The PDK used here is ASAP7 with modified .lib files: the timing, capacitance and power values were changed, while the .lef, .gds and wire RC files are unchanged. All results below are for the modified .lib, and differ from what the original PDK gives.

<file path="src/rtl/edge_event_recorder.sv">
// Purpose : multi-channel edge recorder. It synchronises the inputs, detects rising and falling
//           edges per channel, and queues {wrap, rise, fall, ts} words in a show-ahead FIFO.
// Latency : an input change settled before edge k is written at edge k+2. rd_valid rises after edge k+2.
// Backpr. : rd_valid/rd_en pop handshake. If the FIFO is full and no pop happens, the event is
//           dropped and the sticky overflow flag is set.
// Ports   : clk, rst_n (async active-low); in_data/chan_en (CH bits); mode (bit0 rise, bit1 fall);
//           enable (run timestamp and record); clear (synchronous flush); rd_en/rd_valid/rd_data
//           (FIFO head); level (stored word count); overflow (sticky drop flag).
module edge_event_recorder #(
  parameter int CH    = 4,
  parameter int TS_W  = 8,
  parameter int DEPTH = 8
) (
  input  logic                         clk,
  input  logic                         rst_n,
  input  logic [CH-1:0]                in_data,
  input  logic [CH-1:0]                chan_en,
  input  logic [1:0]                   mode,
  input  logic                         enable,
  input  logic                         clear,
  input  logic                         rd_en,
  output logic                         rd_valid,
  output logic [2*CH+TS_W:0]           rd_data,
  output logic [$clog2(DEPTH+1)-1:0]   level,
  output logic                         overflow
);
  localparam int W  = 1 + 2*CH + TS_W;
  localparam int AW = $clog2(DEPTH);
  localparam int LW = $clog2(DEPTH+1);

  logic [CH-1:0]   s1, s2, prev;
  logic [TS_W-1:0] ts;
  logic            wrap_pending;
  logic [AW-1:0]   wr_ptr, rd_ptr;
  logic [W-1:0]    mem [DEPTH];

  logic [CH-1:0]   rise, fall;
  logic            evt, full, pop, wr, drop, ts_wrap;

  // The synchroniser and prev always track the inputs. Edges seen while disabled are therefore
  // consumed and never reported later.
  always_ff @(posedge clk or negedge rst_n) begin
    if (!rst_n) begin
      s1   <= '0;
      s2   <= '0;
      prev <= '0;
    end else begin
      s1   <= in_data;
      s2   <= s1;
      prev <= s2;
    end
  end

  assign rise     = s2 & ~prev & chan_en & {CH{mode[0]}};
  assign fall     = ~s2 & prev & chan_en & {CH{mode[1]}};
  assign evt      = enable & |(rise | fall);

  assign rd_valid = (level != '0);
  assign full     = (level == LW'(DEPTH));
  assign pop      = rd_en & rd_valid;
  // A pop in the same cycle frees a slot, so a full FIFO can still accept the new word.
  assign wr       = evt & (~full | pop);
  assign drop     = evt & full & ~pop;
  assign ts_wrap  = enable & (ts == '1);

  always_ff @(posedge clk or negedge rst_n) begin
    if (!rst_n) begin
      ts           <= '0;
      wrap_pending <= 1'b0;
      overflow     <= 1'b0;
      wr_ptr       <= '0;
      rd_ptr       <= '0;
      level        <= '0;
    end else if (clear) begin
      ts           <= '0;
      wrap_pending <= 1'b0;
      overflow     <= 1'b0;
      wr_ptr       <= '0;
      rd_ptr       <= '0;
      level        <= '0;
    end else begin
      if (enable) ts <= ts + TS_W'(1);
      // A wrap wins over a write in the same cycle. The written word carries the old flag, and the
      // new wrap stays pending for the next word.
      if (ts_wrap)   wrap_pending <= 1'b1;
      else if (wr)   wrap_pending <= 1'b0;
      if (drop)      overflow     <= 1'b1;
      if (wr)        wr_ptr       <= wr_ptr + AW'(1);
      if (pop)       rd_ptr       <= rd_ptr + AW'(1);
      if (wr && !pop)      level <= level + LW'(1);
      else if (!wr && pop) level <= level - LW'(1);
    end
  end

  // Storage has no reset. Readers only see it through rd_valid gating.
  always_ff @(posedge clk) begin
    if (wr && !clear) mem[wr_ptr] <= {wrap_pending, rise, fall, ts};
  end

  assign rd_data = rd_valid ? mem[rd_ptr] : '0;

endmodule

</file>
<file path="config.mk">
export PLATFORM = asap7
export DESIGN_NAME = edge_event_recorder
export DESIGN_NICKNAME = d
export VERILOG_FILES = /design/src/rtl/edge_event_recorder.sv
export SDC_FILE = /design/constraint.sdc
export NUM_CORES = 1
export LEC_CHECK = 0
export ABC_CLOCK_PERIOD_IN_PS = 414
export BC_NLDM_LIB_FILES = /design/modified/asap7sc7p5t_AO_RVT_FF_nldm_211120.lib /design/modified/asap7sc7p5t_INVBUF_RVT_FF_nldm_220122.lib /design/modified/asap7sc7p5t_OA_RVT_FF_nldm_211120.lib /design/modified/asap7sc7p5t_SIMPLE_RVT_FF_nldm_211120.lib /design/modified/asap7sc7p5t_SEQ_RVT_FF_nldm_220123.lib
export BUFFER_PORTS_ARGS = -buffer_cell BUFx2_ASAP7_75t_R
export CAP_MARGIN = 0
export CORE_UTILIZATION = 62
export CORNER = BC
export CTS_CLUSTER_SIZE = 20
export DETAILED_ROUTE_END_ITERATION = 8
export GPL_TIMING_DRIVEN = 1
export PLACE_DENSITY = 0.82
export SYNTH_ARGS = -nofsm -noshare
export SYNTH_HDL_FRONTEND = slang
export SYNTH_SLANG_ARGS = --single-unit
</file>
<file path="constraint.sdc">
# times in ps, capacitances in fF
create_clock -name clk -period 414 [get_ports clk]
set_input_delay 103.5 -clock clk [delete_from_list [all_inputs] [get_ports clk]]
set_output_delay 103.5 -clock clk [all_outputs]
set_load 2 [all_outputs]
</file>
<file path="asap7_excerpts/config.mk">
# Some lines of asap7/config.mk
# A value set with ?= is a default, which the design's own settings replace.
export DONT_USE_CELLS          = *x1p*_ASAP7* *xp*_ASAP7*
export DONT_USE_CELLS          += SDF* ICG*
export IO_PLACER_H             ?= M4
export IO_PLACER_V             ?= M5
export MIN_ROUTING_LAYER       ?= M2
export MIN_CLK_ROUTING_LAYER   ?= M4
export MAX_ROUTING_LAYER       ?= M7
</file>
<file path="asap7_excerpts/tech.lef">
# Some lines of asap7/lef/asap7_tech_1x_201209.lef
LAYER M2
  TYPE ROUTING ;
  DIRECTION HORIZONTAL ;
  WIDTH 0.018 ;
  PITCH 0.045 0.036 ;
END M2
LAYER M3
  TYPE ROUTING ;
  DIRECTION VERTICAL ;
  PITCH 0.036 ;
  WIDTH 0.018 ;
END M3
LAYER M4
  TYPE ROUTING ;
  DIRECTION HORIZONTAL ;
  PITCH 0.048 ;
  WIDTH 0.024 ;
END M4
LAYER M5
  TYPE ROUTING ;
  DIRECTION VERTICAL ;
  PITCH 0.048 ;
  WIDTH 0.024 ;
END M5
LAYER M6
  TYPE ROUTING ;
  DIRECTION HORIZONTAL ;
  PITCH 0.064 ;
  WIDTH 0.032 ;
END M6
LAYER M7
  TYPE ROUTING ;
  DIRECTION VERTICAL ;
  PITCH 0.064 ;
  WIDTH 0.032 ;
  TYPE ROUTING ;
  DIRECTION VERTICAL ;
END M7
# Some lines of asap7/lef/asap7sc7p5t_28_R_1x_220121a.lef
SITE asap7sc7p5t
  CLASS CORE ;
  SIZE 0.054 BY 0.270 ;
END asap7sc7p5t
</file>
<file path="asap7_excerpts/setRC.tcl">
# Some lines of asap7/setRC.tcl
# kohm/um and fF/um, for estimates until the routed wires are extracted.
set_layer_rc -layer M2 -resistance 4.62311E-02 -capacitance 1.84542E-01
set_layer_rc -layer M3 -resistance 3.63251E-02 -capacitance 1.53955E-01
set_layer_rc -layer M4 -resistance 2.03083E-02 -capacitance 1.89434E-01
set_layer_rc -layer M5 -resistance 1.93005E-02 -capacitance 1.71593E-01
set_layer_rc -layer M6 -resistance 1.18619E-02 -capacitance 1.76146E-01
set_layer_rc -layer M7 -resistance 1.25311E-02 -capacitance 1.47030E-01
set_wire_rc -signal -resistance 3.23151E-02 -capacitance 1.73323E-01
set_wire_rc -clock -resistance 5.13971E-02 -capacitance 1.44549E-01
</file>
<file path="asap7_excerpts/modified/cells.lib">
/* modified .lib (not the original values) */
/* Excerpt of the modified library that the flow read. Cells: for some kinds of gate, the type with
   the most total area after synthesis of run 1. It also covers part of the worst setup path after
   layout of run 1. Some of that path's arcs have their delay table, with only the index points near
   the path's slews and loads. Where several tables fit an arc's edges, the slowest sets its delay;
   tables that set no delay on this path are left out. Further tables are examples, with their first
   few index points only. Units and nominal conditions, the same in each file, are given once.
   Everything else is left out. */
/* /design/modified/asap7sc7p5t_AO_RVT_FF_nldm_211120.lib (modified) */
library (asap7sc7p5t_AO_RVT_FF_nldm_211120) {
  delay_model : table_lookup;
  capacitive_load_unit (1,ff);
  leakage_power_unit : "1pW";
  time_unit : "1ps";
  voltage_unit : "1V";
  nom_voltage : 0.77;
  lu_table_template (delay_template_7x7_x1) {
    variable_1 : input_net_transition;
    variable_2 : total_output_net_capacitance;
  }
  cell (AO21x1_ASAP7_75t_R) {
    area : 0.08748;
    leakage_power () {
      value : 116.461;
    }
    pin (Y) {
      direction : output;
      function : "(A1 * A2) + (B)";
      timing () {
        related_pin : "B";
        timing_sense : positive_unate;
        timing_type : combinational;
        when : "(!A1 * A2)";
        cell_fall (delay_template_7x7_x1) {
          index_1 ("5, 10, 20, 40");
          index_2 ("0.72, 1.44");
          values ( \
            "19.4817, 22.3196", \
            "20.9309, 23.771", \
            "23.6461, 26.5144", \
            "27.8389, 30.8168" \
          );
        }
      }
    }
    pin (A1) {
      direction : input;
      capacitance : 0.576607;
    }
    pin (A2) {
      direction : input;
      capacitance : 0.589781;
    }
    pin (B) {
      direction : input;
      capacitance : 0.590051;
    }
  }
}
/* /design/modified/asap7sc7p5t_INVBUF_RVT_FF_nldm_220122.lib (modified) */
library (asap7sc7p5t_INVBUF_RVT_FF_nldm_211120) {
  lu_table_template (delay_template_7x7_x1) {
    variable_1 : input_net_transition;
    variable_2 : total_output_net_capacitance;
  }
  cell (BUFx2_ASAP7_75t_R) {
    area : 0.0729;
    leakage_power () {
      value : 96.5462;
    }
    pin (Y) {
      direction : output;
      function : "A";
    }
    pin (A) {
      direction : input;
      capacitance : 0.484715;
    }
  }
  cell (BUFx3_ASAP7_75t_R) {
    area : 0.08748;
    pin (Y) {
      direction : output;
      function : "A";
      timing () {
        related_pin : "A";
        timing_sense : positive_unate;
        timing_type : combinational;
        cell_fall (delay_template_7x7_x1) {
          index_1 ("20, 40, 80");
          index_2 ("5.76, 11.52, 23.04");
          values ( \
            "21.196, 26.0084, 35.091", \
            "26.0286, 30.9357, 40.0614", \
            "32.795, 37.8172, 47.0131" \
          );
        }
      }
    }
    pin (A) {
      direction : input;
      capacitance : 0.582551;
    }
  }
  cell (INVx1_ASAP7_75t_R) {
    area : 0.04374;
    leakage_power () {
      value : 41.7487;
    }
    pin (Y) {
      direction : output;
      function : "!A";
      timing () {
        related_pin : "A";
        timing_sense : negative_unate;
        timing_type : combinational;
        cell_fall (delay_template_7x7_x1) {
          index_1 ("10, 20, 40");
          index_2 ("2.88, 5.76");
          values ( \
            "14.8943, 23.5467", \
            "18.8102, 27.8365", \
            "24.4895, 35.6974" \
          );
        }
      }
    }
    pin (A) {
      direction : input;
      capacitance : 0.594833;
    }
  }
}
/* /design/modified/asap7sc7p5t_OA_RVT_FF_nldm_211120.lib (modified) */
library (asap7sc7p5t_OA_RVT_FF_nldm_211120) {
  lu_table_template (delay_template_7x7_x1) {
    variable_1 : input_net_transition;
    variable_2 : total_output_net_capacitance;
  }
  power_lut_template (power_template_7x7_x1) {
    variable_1 : input_transition_time;
    variable_2 : total_output_net_capacitance;
  }
  cell (OA211x2_ASAP7_75t_R) {
    area : 0.11664;
    leakage_power () {
      value : 217.543;
    }
    pin (Y) {
      direction : output;
      function : "(A1 * B * C) + (A2 * B * C)";
      timing () {
        related_pin : "A2";
        timing_sense : positive_unate;
        timing_type : combinational;
        cell_fall (delay_template_7x7_x1) {
          index_1 ("5, 10, 20, 40");
          index_2 ("1.44, 2.88, 5.76");
          values ( \
            "29.1631, 32.8274, 38.7823", \
            "30.8603, 34.5101, 40.4728", \
            "34.8679, 38.5181, 44.4154", \
            "42.2538, 45.8741, 51.8021" \
          );
        }
      }
      internal_power () {
        related_pin : "C";
        when : "(!A1 * A2 * B)";
        rise_power (power_template_7x7_x1) {
          index_1 ("5, 10, 20");
          index_2 ("1.44, 2.88, 5.76");
          values ( \
            "0.16931, 0.173736, 0.180548", \
            "0.16774, 0.172016, 0.178887", \
            "0.165791, 0.169403, 0.171511" \
          );
        }
      }
    }
    pin (A1) {
      direction : input;
      capacitance : 0.589871;
    }
    pin (A2) {
      direction : input;
      capacitance : 0.621757;
    }
    pin (B) {
      direction : input;
      capacitance : 0.476349;
    }
    pin (C) {
      direction : input;
      capacitance : 0.487514;
    }
  }
}
/* /design/modified/asap7sc7p5t_SIMPLE_RVT_FF_nldm_211120.lib (modified) */
library (asap7sc7p5t_SIMPLE_RVT_FF_nldm_250407) {
  lu_table_template (delay_template_7x7) {
    variable_1 : input_net_transition;
    variable_2 : total_output_net_capacitance;
  }
  power_lut_template (power_template_7x7) {
    variable_1 : input_transition_time;
    variable_2 : total_output_net_capacitance;
  }
  cell (AND2x2_ASAP7_75t_R) {
    area : 0.08748;
    cell_leakage_power : 103.27;
    leakage_power () {
      value : 103.27;
    }
    pin (Y) {
      direction : output;
      function : "(A * B)";
      timing () {
        related_pin : "A";
        timing_sense : positive_unate;
        timing_type : combinational;
        cell_rise (delay_template_7x7) {
          index_1 ("5, 10");
          index_2 ("1.44, 2.88");
          values ( \
            "22.8693, 26.7852", \
            "24.3957, 28.3079" \
          );
        }
      }
    }
    pin (A) {
      direction : input;
      capacitance : 0.610769;
    }
    pin (B) {
      direction : input;
      capacitance : 0.623172;
    }
  }
  cell (NAND2x1_ASAP7_75t_R) {
    area : 0.08748;
    cell_leakage_power : 141.664;
    leakage_power () {
      value : 141.664;
    }
    pin (Y) {
      direction : output;
      function : "(!A) + (!B)";
      timing () {
        related_pin : "A";
        timing_sense : negative_unate;
        timing_type : combinational;
        cell_rise (delay_template_7x7) {
          index_1 ("5, 10, 20");
          index_2 ("0.72, 1.44");
          values ( \
            "11.2447, 14.1479", \
            "13.6213, 16.5419", \
            "17.8267, 21.3018" \
          );
        }
      }
      internal_power () {
        related_pin : "B";
        rise_power (power_template_7x7) {
          index_1 ("5, 10");
          index_2 ("0.72, 1.44, 2.88");
          values ( \
            "0.264172, 0.288825, 0.311383", \
            "0.24094, 0.26233, 0.287209" \
          );
        }
      }
    }
    pin (A) {
      direction : input;
      capacitance : 0.841604;
    }
    pin (B) {
      direction : input;
      capacitance : 0.842829;
    }
  }
  cell (NOR2x1_ASAP7_75t_R) {
    area : 0.08748;
    cell_leakage_power : 53.6713;
    leakage_power () {
      value : 53.6713;
    }
    pin (Y) {
      direction : output;
      function : "(!A * !B)";
      timing () {
        related_pin : "A";
        timing_sense : negative_unate;
        timing_type : combinational;
        cell_rise (delay_template_7x7) {
          index_1 ("5, 10, 20");
          index_2 ("0.72, 1.44");
          values ( \
            "6.52121, 8.33682", \
            "7.69256, 9.56612", \
            "9.20163, 11.4354" \
          );
        }
      }
    }
    pin (A) {
      direction : input;
      capacitance : 0.958707;
    }
    pin (B) {
      direction : input;
      capacitance : 0.971687;
    }
  }
  cell (OR3x1_ASAP7_75t_R) {
    area : 0.08748;
    cell_leakage_power : 159.447;
    leakage_power () {
      value : 159.447;
    }
    pin (Y) {
      direction : output;
      function : "(A) + (B) + (C)";
      timing () {
        related_pin : "A";
        timing_sense : positive_unate;
        timing_type : combinational;
        cell_rise (delay_template_7x7) {
          index_1 ("5, 10");
          index_2 ("0.72, 1.44");
          values ( \
            "9.58611, 11.5835", \
            "10.9365, 12.9364" \
          );
        }
      }
    }
    pin (A) {
      direction : input;
      capacitance : 0.712528;
    }
    pin (B) {
      direction : input;
      capacitance : 0.668374;
    }
    pin (C) {
      direction : input;
      capacitance : 0.704432;
    }
  }
  cell (TIEHIx1_ASAP7_75t_R) {
    area : 0.04374;
    cell_leakage_power : 0.908088;
    leakage_power () {
      value : 0.908088;
    }
    pin (H) {
      direction : output;
      function : "1";
    }
  }
  cell (XNOR2x2_ASAP7_75t_R) {
    area : 0.16038;
    cell_leakage_power : 180.607;
    leakage_power () {
      value : 180.607;
    }
    pin (Y) {
      direction : output;
      function : "(A * B) + (!A * !B)";
      timing () {
        related_pin : "A";
        timing_sense : non_unate;
        timing_type : combinational;
        cell_rise (delay_template_7x7) {
          index_1 ("5, 10, 20");
          index_2 ("1.44, 2.88, 5.76");
          values ( \
            "35.6647, 39.5646, 46.5664", \
            "37.652, 41.5612, 48.5559", \
            "41.1302, 45.0344, 52.0472" \
          );
        }
      }
    }
    pin (A) {
      direction : input;
      capacitance : 0.984838;
    }
    pin (B) {
      direction : input;
      capacitance : 0.923049;
    }
  }
}
/* /design/modified/asap7sc7p5t_SEQ_RVT_FF_nldm_220123.lib (modified) */
library (asap7sc7p5t_SEQ_RVT_FF_nldm_220123) {
  lu_table_template (delay_template_7x7) {
    variable_1 : input_net_transition;
    variable_2 : total_output_net_capacitance;
  }
  power_lut_template (passive_power_template_7x1) {
    variable_1 : input_transition_time;
  }
  cell (DFFASRHQNx1_ASAP7_75t_R) {
    area : 0.37908;
    pin (QN) {
      direction : output;
      function : "IQN";
      timing () {
        related_pin : "CLK";
        timing_sense : non_unate;
        timing_type : rising_edge;
        cell_rise (delay_template_7x7) {
          index_1 ("10, 20");
          index_2 ("0.72, 1.44");
          values ( \
            "40.7665, 44.5211", \
            "43.6368, 47.3918" \
          );
        }
      }
    }
    pin (CLK) {
      direction : input;
      capacitance : 0.387427;
    }
    pin (D) {
      direction : input;
      capacitance : 0.48004;
    }
    pin (RESETN) {
      direction : input;
      capacitance : 0.61824;
    }
    pin (SETN) {
      direction : input;
      capacitance : 0.896634;
    }
    ff (IQN,IQNN) {
      clear : "!SETN";
      clocked_on : "CLK";
      next_state : "!D";
      preset : "!RESETN";
    }
  }
  cell (DFFHQNx1_ASAP7_75t_R) {
    area : 0.2916;
    leakage_power () {
      value : 316.466;
    }
    pin (QN) {
      direction : output;
      function : "IQN";
    }
    pin (CLK) {
      direction : input;
      capacitance : 0.401948;
      internal_power () {
        when : "(!D * !QN)";
        fall_power (passive_power_template_7x1) {
          index_1 ("5, 10, 20");
          values ( \
            "0.744537, 0.738527, 0.733178" \
          );
        }
      }
    }
    pin (D) {
      direction : input;
      capacitance : 0.478439;
    }
    ff (IQN,IQNN) {
      clocked_on : "CLK";
      next_state : "!D";
    }
  }
}
</file>
The following results are with the modified .lib, not the original.
* Cells and area after synthesis of run 1, for the excerpt's cell types
** Cells by type
- DFFHQNx1 :: number 136, total area 39.658 um^2
- DFFASRHQNx1 :: number 32, total area 12.131 um^2
- NAND2x1 :: number 105, total area 9.185 um^2
- OA211x2 :: number 69, total area 8.048 um^2
- AO21x1 :: number 81, total area 7.086 um^2
- AND2x2 :: number 79, total area 6.911 um^2
- NOR2x1 :: number 55, total area 4.811 um^2
- INVx1 :: number 92, total area 4.024 um^2
- BUFx2 :: number 54, total area 3.937 um^2
- OR3x1 :: number 34, total area 2.974 um^2
- XNOR2x2 :: number 5, total area 0.802 um^2
- BUFx3 :: number 7, total area 0.612 um^2
- TIEHIx1 :: number 1, total area 0.044 um^2
- other types (20) :: number 143, total area 15.878 um^2
- all cells :: number 893, total area 116.101 um^2

* Slew, load and delay along the final worst setup path of run 1
Loads are pin plus wire capacitance. Wire resistance can move a delay away from a plain table lookup.
** Launch
- Path type :: register -> output
- Clock arrival at the launching flip-flop :: 58.5 ps
** Arcs
- DFFASRHQNx1 :: pins CLK to QN, edges rise to rise, wire delay to the input 0.0 ps, input slew 10.8 ps, fanout 2, output load 1.25 fF, cell delay 43.7 ps, output arrival 102.2 ps
- INVx1 :: pins A to Y, edges rise to fall, wire delay to the input 0.0 ps, input slew 17.9 ps, fanout 6, output load 4.50 fF, cell delay 22.5 ps, output arrival 124.8 ps
- BUFx3 :: pins A to Y, edges fall to fall, wire delay to the input 0.3 ps, input slew 34.9 ps, fanout 29, output load 21.60 fF, cell delay 34.3 ps, output arrival 159.4 ps
- OA211x2 :: pins C to Y, edges fall to fall, wire delay to the input 6.7 ps, input slew 47.7 ps, fanout 1, output load 0.76 fF, cell delay 52.4 ps, output arrival 218.4 ps
- AO21x1 :: pins B to Y, edges fall to fall, wire delay to the input 0.1 ps, input slew 13.0 ps, fanout 1, output load 1.36 fF, cell delay 24.2 ps, output arrival 242.7 ps
- OA211x2 :: pins A2 to Y, edges fall to fall, wire delay to the input 0.2 ps, input slew 14.8 ps, fanout 1, output load 1.26 fF, cell delay 32.3 ps, output arrival 275.2 ps
- BUFx2 :: pins A to Y, edges fall to fall, wire delay to the input 0.2 ps, input slew 14.1 ps, fanout 1, output load 2.24 fF, cell delay 17.4 ps, output arrival 292.8 ps
** End of the path
- Arrival :: 293.1 ps
- Required time :: 310.5 ps
- Path slack :: 17.4 ps

The following results are with the modified .lib, not the original.
==> metrics.md, run 1 <==
| Metric | Value |
|---|---|
| HP Start | s1[3]$_DFF_PN0_ |
| Core Rows | 50 |
| Total Routed Length | approximately 2100 um |
| Fmax | 2521 MHz |
| Clock buffer depth | 2 |
| Final Core Density | about 70% |
| Latest clock arrival within the worst-skew pair | 60 ps |
| Die Y | 15.68 um |
| Clock Skew | about 5.4 ps |
| Commonest non-fill, non-tap cell in the layout | DFFHQNx1 |
| Status | completed |
| Die X | 15.68 um |
| Setup TNS | 0 ps |
| Final hold violation count | 0 |
| Vias in the first global route | 6674 |
| Unrepaired setup endpoints after global routing | no |
| Cts-stage hold buffer count | 0 |
| Initial DRC Count | around 260 |
| Initial Utilization | 63.20% |
| Synth top area cells | DFFHQNx1 34%, DFFASRHQNx1 10%, NAND2x1 7.9% |
| Share of layout cells above drive strength 1 | 32.74% |
| Core Area | 183.7 um2 |
| MaxCap Viol Count | 0 |
| First-pass GRT wire length | about 3300 um |
| Routed vias | 7619 |
| Yosys top cell area share | between 30% and 40% |
| Mapped Cells | 893 |
| HPWL after detailed placement | 1428 um |
| # IOs | 38 |
| CP startpoint | rd_ptr[1]$_DFFE_PN0P_ |
| Max rail drop VDD | 0.004290 V |
| Minimum clock period | 396.6 ps |
| P_leak | 144.0 nW |
| DR WL M3 | 1017 um |
| Final slew viol count | 0 |
| Total CTS buffers | 17 |
| Antenna Nets Post-Route | 0 |
| Iteration count of the initial detailed-routing pass | 4 |
| Total inserted antenna cells | 0 |
| Leading area contributor after synthesis | DFFHQNx1 |
| Reg clk slew, reported paths | 11 ps |
| Largest net degree at the start of global routing | 37 |
| CTS tree | built |
| Flops & latches, synth | 168 |
| Crit-path leading delay family | compound AO/OA/AOI/OAI gates |
| Critical Path RT | 311 ps |
| Crit path cell chain | INVx1 -> BUFx3 -> OA211x2 -> AO21x1 -> OA211x2 -> BUFx2 |
| Clk sinks | 168 |
| CP max-delay cell | OA211x2 |
| Critical path arrival | 293 ps |
| H-tree depth | 4 |
| Remaining Overflow, GRT | 0 |
| All-Layer GR Usage | 10.59% |
| Synthesized area | 116.1 um2 |
| Area growth, synth to finish | 9.066% |
| Hold Path Class | flop to flop |
| PortBufs | 37 |
| Rel. slew slack | 71.61% |
| Slowest stage delay, CP | about 52 ps |
| Power Density | 15060 nW/um2 |
| Flop-to-flop setup slack | 70 ps |
| Crit Path Category | flop to output port |
| Final GP Congestion | 0.5529 |
| Launch point of the worst reg-to-reg path | level[0]$_DFFE_PN0P_ |
| Crit. End Element | output port |
| Most frequent cells in the layout | 136 x DFFHQNx1, 105 x NAND2x1, 92 x INVx1 |
| Hold endpoint | s2[3]$_DFF_PN0_ |
| CP Max Fanout | 29 |
| WL/cell | 1.971 um |
| Hold Crit Depth | 1 |
| CP most frequent cell | OA211x2 |
| Buf/Inv on CP | 3 |
| FF-to-FF End | mem[1][14]$_DFFE_PP_ |
| Root Driver | BUFx4 |
| R2R depth | 7 |
| Vias per cell | 7.195 |
| M4 wire len | slightly below 200 um |
| Yosys warns | 1 |
| Final Cycle Share | about 96% |
| Synth cell types | 33 |
| FILL cells | 955 |
| Final setup viols | 0 |
| Mean Syn Cell Area | approximately 0.13 um2 |
| WL M2 | 834 um |
| Worst-margin pin slew | 90.84 ps |
| Seq/Total Area, Yosys | 44.61% |
| Die area | 246.0 um2 |
| DRC | 0 |
| NumNets Final | 961 |
| Crit start category | flop |
cells by family after synthesis:
kind of cell,Yosys count,synth area share [%]
XOR/XNOR,9,1.243
AO/OA/AOI/OAI,239,21.57
other,1,0.03767
buffers and inverters,159,8.025
AND/OR/NAND/NOR,317,24.51
flip-flops,168,44.61
routing by layer:
metal  up-vias  share of wire (%)  track usage [%]
M1        3020                  -                -
M2        4116                 40            26.03
M3         438                 49            20.97
M4          45                9.4            2.245
M5           0                1.9            2.417
M6           0                  0                0
M7           -                  0                0
where the power goes:
group          internal [W]  switching, W
registers          0.000699     0.0000455
clock network      0.000386      0.000192
logic              0.000293      0.000290
total               0.00138      0.000528
synthesized netlist by cell type:
library cell  instances
TIEHIx1               1
AO21x1               81
NOR2x1               55
BUFx4f                2
AO32x1                2
AND3x2                1
OA211x2              69
AND4x1                3
AND2x2               79
DFFHQNx1            136
OR5x1                 2
AND3x1               26
XNOR2x2               5
OR2x2                 3
AND5x2                2
AO33x2                3
BUFx2                54
OAI21x1               6
AO21x2                2
XOR2x2                4
INVx1                92
DFFASRHQNx1          32
INVx3                 1
NAND2x1             105
AND4x2                5
OR4x1                 1
OR3x1                34
BUFx3                 7
OA21x2               38
BUFx6f                3
AOI21x1              37
OAI22x1               1
OR5x2                 1
final cells by class:
class / count / area [um2] / share of cell area [%]
multi-input combinational: 565 / 54.95 / 43.40
sequential: 168 / 51.79 / 40.90
timing repair buffer: 69 / 5.905 / 4.663
clock buffer: 28 / 5.307 / 4.191
inverter: 93 / 4.097 / 3.235
tap: 100 / 2.916 / 2.303
tie: 32 / 1.400 / 1.105
clock inverter: 4 / 0.2624 / 0.2073
sequential cells by signal (all words and copies together) (netlist names):
| register | count |
|---|---|
| rd_ptr | 3 |
| overflow | 1 |
| mem | 136 |
| s1 | 4 |
| ts | 8 |
| prev | 4 |
| s2 | 4 |
| wr_ptr | 3 |
| wrap_pending | 1 |
| level | 4 |
how the worst max path moves through the flow:
stage / slack, ps / to / depth (start not counted)
2_1_floorplan: 41 / mem[1][15]$_DFFE_PP_ / 7
3_3_place_gp: 16 / mem[1][15]$_DFFE_PP_ / 9
3_5_place_dp: 12 / mem[1][14]$_DFFE_PP_ / 9
4_1_cts: 9 / rd_data[11] / 6
5_1_grt: 9 / rd_data[11] / 6
6_report: 17 / rd_data[12] / 6
stage by stage:
stage / setup WS [ps] / std cells / area, um2 / hold WS (ps) / power [W]
floorplan: 40.59 / 924 / 117.5 / 33.45 / 0.001226
finish: 17.37 / 1059 / 126.6 / 34.40 / 0.001907
detailed placement: 12.25 / 1025 / 120.8 / 33.94 / 0.001337
CTS: 8.643 / 1057 / 126.4 / 34.74 / 0.001902
global placement: 15.88 / 1025 / 120.8 / 33.77 / 0.001331
global route: 8.771 / 1059 / 126.6 / 35.29 / 0.001955
timing repair:
action,4_1_cts,5_1_grt
setup buffers,0,2
setup endpoints to repair,0,1
hold endpoints to repair,0,0
resized for setup,0,0
(Power assumes the default switching activity.)
==> run 2, diff against run 1 <==
--- a/config.mk
+++ b/config.mk
@@ -9,12 +9,14 @@
 export BC_NLDM_LIB_FILES = /design/modified/asap7sc7p5t_AO_RVT_FF_nldm_211120.lib /design/modified/asap7sc7p5t_INVBUF_RVT_FF_nldm_220122.lib /design/modified/asap7sc7p5t_OA_RVT_FF_nldm_211120.lib /design/modified/asap7sc7p5t_SIMPLE_RVT_FF_nldm_211120.lib /design/modified/asap7sc7p5t_SEQ_RVT_FF_nldm_220123.lib
 export BUFFER_PORTS_ARGS = -buffer_cell BUFx2_ASAP7_75t_R
 export CAP_MARGIN = 0
-export CORE_UTILIZATION = 62
+export CELL_PAD_IN_SITES_DETAIL_PLACEMENT = 0
+export CELL_PAD_IN_SITES_GLOBAL_PLACEMENT = 1
+export CORE_UTILIZATION = 35
 export CORNER = BC
 export CTS_CLUSTER_SIZE = 20
 export DETAILED_ROUTE_END_ITERATION = 8
 export GPL_TIMING_DRIVEN = 1
-export PLACE_DENSITY = 0.82
+export PLACE_DENSITY_LB_ADDON = 0.1
 export SYNTH_ARGS = -nofsm -noshare
 export SYNTH_HDL_FRONTEND = slang
 export SYNTH_SLANG_ARGS = --single-unit
The following results are with the modified .lib, not the original.
==> metrics.md, run 2 (same netlist as run 1, synthesis figures left out) <==
| Metric | Value |
|---|---|
| Clk sinks | 168 (unchanged) |
| Rel. slew slack | 67.58% (-4.0 points) |
| Share of layout cells above drive strength 1 | 32.39% (-0.35 points) |
| Sw Share | 28.59% (+0.88 points) |
| P_sw | 0.0005317 W (+0.65%) |
| Total power draw | 0.001860 W (-2.5%) |
| Max rail drop VDD | 0.005201 V (+21%) |
| WL/cell | 2.278 um (+16%) |
| Cts-stage hold buffer count | 0 (unchanged) |
| Vias per cell | 7.046 (-2.1%) |
| # IOs | 38 (unchanged) |
| Minimum clock period | 393.7 ps (-2.940 ps) |
| Pint | 0.001328 W (-3.6%) |
| H-tree depth | 4 (unchanged) |
| Largest net degree at the start of global routing | 38 (+2.7%) |
| Routed vias | 7666 (+0.62%) |
| Clock buffer depth | 2 (unchanged) |
| PortBufs | 37 (unchanged) |
| Worst-margin pin slew | 103.8 ps (+12.92 ps) |
| Initial DRC Count | 167 (-35%) |
| Die X | 20.21 um (+29%) |
| DRC | 0 (unchanged) |
| Most flops, register | mem |
| Hold Path Class | flop to flop |
| Unrepaired setup endpoints after global routing | no |
| Final GP Congestion | 0.5540 (+0.20%) |
| Critical Path RT | 311 ps (about the same) |
| All-Layer GR Usage | 7.575% (-3.0 points) |
| Crit Path Category | flop to output port |
| CTS tree | built |
| Reg clk slew, reported paths | 10 ps (about the same) |
| Die area | 408.6 um2 (+66%) |
| Crit. End Element | output port |
| CP Max Fanout | 12 (-59%) |
| NumNets Final | 958 (-0.31%) |
| HPWL after detailed placement | 1681 um (+18%) |
| Clock Power Share | 29.2% (-1.1 points) |
| P_leak | 142.8 nW (-0.83%) |
| MaxCap Viol Count | 0 (unchanged) |
| Power Density | 14670 nW/um2 (-2.6%) |
| Antenna Nets Post-Route | 0 (unchanged) |
| Vias in the first global route | 7141 (+7.0%) |
| Comb power frac | 30.8% (+0.2 points) |
| Post-CTS setup buffers | 0 (unchanged) |
| Core Rows | 67 (+34%) |
| Top flop regs | mem: 136 flops, ts: 8 flops |
| Die Y | 20.21 um (+29%) |
| Status | completed |
| Total Routed Length | 2479 um (+19%) |
| First-pass GRT wire length | 3841 um (+15%) |
| Core Area | 328.2 um2 (+79%) |
| Area growth, synth to finish | 9.205% |
| Commonest non-fill, non-tap cell in the layout | DFFHQNx1 |
| Final Core Density | 38.63% (-30 points) |
| FILL cells | 1591 (+67%) |
| Total CTS buffers | 17 (unchanged) |
| Largest register FFs | 136 (unchanged) |
| Total inserted antenna cells | 0 (unchanged) |
| Final slew viol count | 0 (unchanged) |
| Latest clock arrival within the worst-skew pair | 59 ps (about the same) |
| Setup TNS | 0 ps (unchanged) |
| Final hold violation count | 0 (unchanged) |
| Root Driver | BUFx4 |
| Most frequent cells in the layout | 136 x DFFHQNx1, 105 x NAND2x1, 92 x INVx1 |
| Clock Skew | 3.317 ps (-2.039 ps) |
| Share of power burned in registers | 40.0% (+0.9 points) |
| Crit start category | flop |
| Iteration count of the initial detailed-routing pass | 3 (-1) |
| Post-cts resize count | 0 (unchanged) |
| Initial Utilization | 35.37% (-28 points) |
| Fmax | 2540 MHz (+0.75%) |
| Remaining Overflow, GRT | 0 (unchanged) |
| Final Cycle Share | 95.10% (-0.71 points) |
| Worst hold slack | 34.19 ps (-0.2117 ps) |
| Critical path arrival | 290 ps (-3 ps) |
| Final setup viols | 0 (unchanged) |
-- run 2: final timing paths --
| path | startpoint | endpoint | slack (ps) | depth (start not counted) |
|---|---|---|---|---|
| min in group asynchronous | rst_n | s1[0]$_DFF_PN0_ | 54 | 1 |
| worst min-delay path | s1[1]$_DFF_PN0_ | s2[1]$_DFF_PN0_ | 34 | 1 |
| worst max register to register | s2[2]$_DFF_PN0_ | mem[0][12]$_DFFE_PP_ | 78 | 8 |
| worst max-delay path | rd_ptr[1]$_DFFE_PN0P_ | rd_data[13] | 20 | 6 |
| worst min register to register | s1[1]$_DFF_PN0_ | s2[1]$_DFF_PN0_ | 34 | 1 |
| max in group asynchronous | rst_n | wrap_pending$_DFFE_PN0P_ | 336 | 1 |
-- run 2: power by group through the flow --
stage	clock, W	combinational (W)	sequential [W]
5_1_grt	0.000570	0.000604	0.000748
4_1_cts	0.000550	0.000577	0.000745
6_report	0.000544	0.000572	0.000744
2_1_floorplan	0	0.000476	0.000750
3_3_place_gp	0	0.000575	0.000762
3_5_place_dp	0	0.000575	0.000762
-- run 2: critical path, stage by stage (launching register included) --
cell and delay, ps:
DFFASRHQNx1 44, INVx1 38, BUFx3 33, OA211x2 40
AO21x1 23, OA211x2 32, BUFx2 18
-- run 2: through the flow --
step                      setup WS, ps  cell area (um2)  std cells
after floorplan                  40.59            117.5        924
after global placement           13.81            121.7       1058
after detailed placement         9.316            121.7       1058
after CTS                        12.43            126.8       1088
after global routing             5.587            126.8       1088
final                            20.31            126.8       1088
-- run 2: metal layers --
layer / up-vias / GRT usage (%) / wire length [um] / part of all wire [%]
M7: - / 0 / 0 / 0
M6: 0 / 0 / 0 / 0
M5: 0 / 1.756 / 43 / 1.7
M4: 40 / 1.701 / 141 / 5.7
M3: 305 / 14.32 / 1151 / 46
M2: 4309 / 19.20 / 1143 / 46
M1: 3012 / - / - / -
-- run 2: final cells by class --
type	count	area (um2)	share of cell area [%]
clock inverters	6	0.3937	0.3105
multi-input cells	565	54.95	43.34
inverters	93	4.097	3.231
well taps	134	3.907	3.082
flip-flops and latches	168	51.79	40.85
repair buffers	66	5.526	4.358
clock buffers	24	4.724	3.726
tie cells	32	1.400	1.104
==> run 3, diff against run 2 <==
--- a/config.mk
+++ b/config.mk
@@ -5,13 +5,13 @@
 export SDC_FILE = /design/constraint.sdc
 export NUM_CORES = 1
 export LEC_CHECK = 0
-export ABC_CLOCK_PERIOD_IN_PS = 414
+export ABC_CLOCK_PERIOD_IN_PS = 450
 export BC_NLDM_LIB_FILES = /design/modified/asap7sc7p5t_AO_RVT_FF_nldm_211120.lib /design/modified/asap7sc7p5t_INVBUF_RVT_FF_nldm_220122.lib /design/modified/asap7sc7p5t_OA_RVT_FF_nldm_211120.lib /design/modified/asap7sc7p5t_SIMPLE_RVT_FF_nldm_211120.lib /design/modified/asap7sc7p5t_SEQ_RVT_FF_nldm_220123.lib
 export BUFFER_PORTS_ARGS = -buffer_cell BUFx2_ASAP7_75t_R
 export CAP_MARGIN = 0
 export CELL_PAD_IN_SITES_DETAIL_PLACEMENT = 0
 export CELL_PAD_IN_SITES_GLOBAL_PLACEMENT = 1
-export CORE_UTILIZATION = 35
+export CORE_UTILIZATION = 45
 export CORNER = BC
 export CTS_CLUSTER_SIZE = 20
 export DETAILED_ROUTE_END_ITERATION = 8
==> constraint.sdc (replaced) <==
# times in ps, capacitances in fF
create_clock -name clk -period 450 [get_ports clk]
set_input_delay 112.5 -clock clk [delete_from_list [all_inputs] [get_ports clk]]
set_output_delay 112.5 -clock clk [all_outputs]
set_load 2 [all_outputs]
The following results are with the modified .lib, not the original.
==> metrics.md, run 3 (same netlist as run 1, synthesis figures left out) <==
| Metric | Value |
|---|---|
| Status | completed |
| Worst hold slack | 34.20 ps (+0.01020 ps) |
| Power Density | 13490 nW/um2 (-8.0%) |
| Total Routed Length | 2349 um (-5.2%) |
| Routed vias | 7742 (+0.99%) |
| Largest register FFs | 136 (unchanged) |
| Critical Path RT | 338 ps (+27 ps) |
| Share of layout cells above drive strength 1 | 32.18% (-0.21 points) |
| CTS tree | built |
| Root Driver | BUFx4 |
| Minimum clock period | 429.7 ps |
| Fmax | 2327 MHz |
| Clock Skew | 5.944 ps (+2.626 ps) |
| Initial Utilization | 45.60% (+10 points) |
| FILL cells | 1308 (-18%) |
| Total inserted antenna cells | 0 (unchanged) |
| Most frequent cells in the layout | 136 x DFFHQNx1, 105 x NAND2x1, 92 x INVx1 |
| Vias in the first global route | 7166 (+0.35%) |
| Final hold violation count | 0 (unchanged) |
| DRC | 0 (unchanged) |
| First-pass GRT wire length | 3702 um (-3.6%) |
| Final setup viols | 0 (unchanged) |
| MaxCap Viol Count | 0 (unchanged) |
| Remaining Overflow, GRT | 0 (unchanged) |
| Worst-margin pin slew | 116.4 ps (+12.62 ps) |
| M4 wire len | 162 um (+15%) |
| Initial DRC Count | 158 (-5.4%) |
| All-Layer GR Usage | 8.927% (+1.4 points) |
| Unrepaired setup endpoints after global routing | no |
| Clock buffer depth | 2 (unchanged) |
| Core Rows | 59 (-12%) |
| Reg clk slew, reported paths | 15 ps (+4 ps) |
| Core Area | 254.6 um2 (-22%) |
| Hold Path Class | flop to flop |
| Latest clock arrival within the worst-skew pair | 61 ps (+2 ps) |
| Area growth, synth to finish | 8.728% |
| CP Max Fanout | 64 (+52) |
| Top flop regs | mem: 136 flops, ts: 8 flops |
| Iteration count of the initial detailed-routing pass | 3 (unchanged) |
| Post-cts resize count | 0 (unchanged) |
| Final GP Congestion | 0.5304 (-4.3%) |
| Final slew viol count | 0 (unchanged) |
| Crit Path Category | flop to output port |
| Antenna Nets Post-Route | 0 (unchanged) |
| H-tree depth | 4 (unchanged) |
| Crit start category | flop |
| Die area | 326.2 um2 (-20%) |
| PortBufs | 37 (unchanged) |
| # IOs | 38 (unchanged) |
| HPWL after detailed placement | 1588 um (-5.5%) |
| Vias per cell | 7.242 (+2.8%) |
| WL/cell | 2.197 um (-3.6%) |
| WL M2 | 1065 um (-6.8%) |
| NumNets Final | 953 (-0.52%) |
| Crit. End Element | output port |
| P_leak | 142.1 nW (-0.52%) |
| Die X | 18.06 um (-11%) |
| Final Cycle Share | 95.50% |
| DR WL M3 | 1079 um (-6.3%) |
| Clk sinks | 168 (unchanged) |
| Die Y | 18.06 um (-11%) |
| Setup TNS | 0 ps (unchanged) |
| Rel. slew slack | 63.63% (-3.9 points) |
| Largest net degree at the start of global routing | 65 (+71%) |
| Critical path arrival | 317 ps (+27 ps) |
| Top routing layer used | M5 |
| Total CTS buffers | 17 (unchanged) |
| Max rail drop VDD | 0.003365 V (-35%) |
| Most flops, register | mem |
| Commonest non-fill, non-tap cell in the layout | DFFHQNx1 |
| Post-CTS setup buffers | 0 (unchanged) |
| Cts-stage hold buffer count | 0 (unchanged) |
-- run 3: cell types whose count changed in the layout (fill, tap and decap cells not counted), sizes merged --
cell / change
BUF: -8
CKINVDC: +2
INV: +3
-- run 3: metal layers --
metal | GRT usage (%) | up-vias
M7 | 0 | -
M6 | 0 | 0
M5 | 1.843 | 0
M4 | 2.409 | 38
M3 | 16.67 | 331
M2 | 22.94 | 4369
M1 | - | 3004
-- run 3: final cells by class --
class                           instances  area [um2]  share of cell area [%]
Inverter                               93       4.097                   3.246
Tap cell                              118       3.441                   2.726
Tie cell                               32       1.400                   1.109
Multi-Input combinational cell        565       54.95                   43.53
Clock buffer                           21       4.112                   3.257
Sequential cell                       168       51.79                   41.03
Clock inverter                         11       1.531                   1.213
Timing Repair Buffer                   61       4.913                   3.892
-- run 3: path summary, 6_finish.rpt --
kind,start,endpoint,slack [ps],cells past startpoint
min in group asynchronous,rst_n,prev[2]$_DFF_PN0_,60,1
min reg2reg,s1[0]$_DFF_PN0_,s2[0]$_DFF_PN0_,34,1
max in group asynchronous,rst_n,wr_ptr[0]$_DFFE_PN0P_,362,1
max reg2reg,s2[2]$_DFF_PN0_,mem[2][11]$_DFFE_PP_,104,8
max,rd_ptr[0]$_DFFE_PN0P_,rd_data[12],20,5
min,s1[0]$_DFF_PN0_,s2[0]$_DFF_PN0_,34,1
-- run 3: through the flow --
step	instance area (um2)	worst slack, ps	cells	utilization, %	power [W]
after floorplan	117.5	67.59	924	-	0.001128
after global placement	120.6	35.06	1037	47.36	0.001221
after detailed placement	120.6	30.78	1037	47.36	0.001223
after CTS	126.2	30.43	1069	49.58	0.001710
after global routing	126.2	12.25	1069	49.58	0.001756
final	126.2	20.25	1069	49.58	0.001703
-- run 3: critical path, cell delays in order (launching register included) --
cell and delay (ps):
DFFASRHQNx1 67, BUFx6f 33, OA211x2 54, AO21x1 25
OA211x2 33, BUFx2 18
-- run 3: power by group --
part	switching, W	internal (W)	leakage [nW]
logic	0.000266	0.000255	87.6
registers	0.0000441	0.000642	49.1
clock network	0.000203	0.000293	5.43
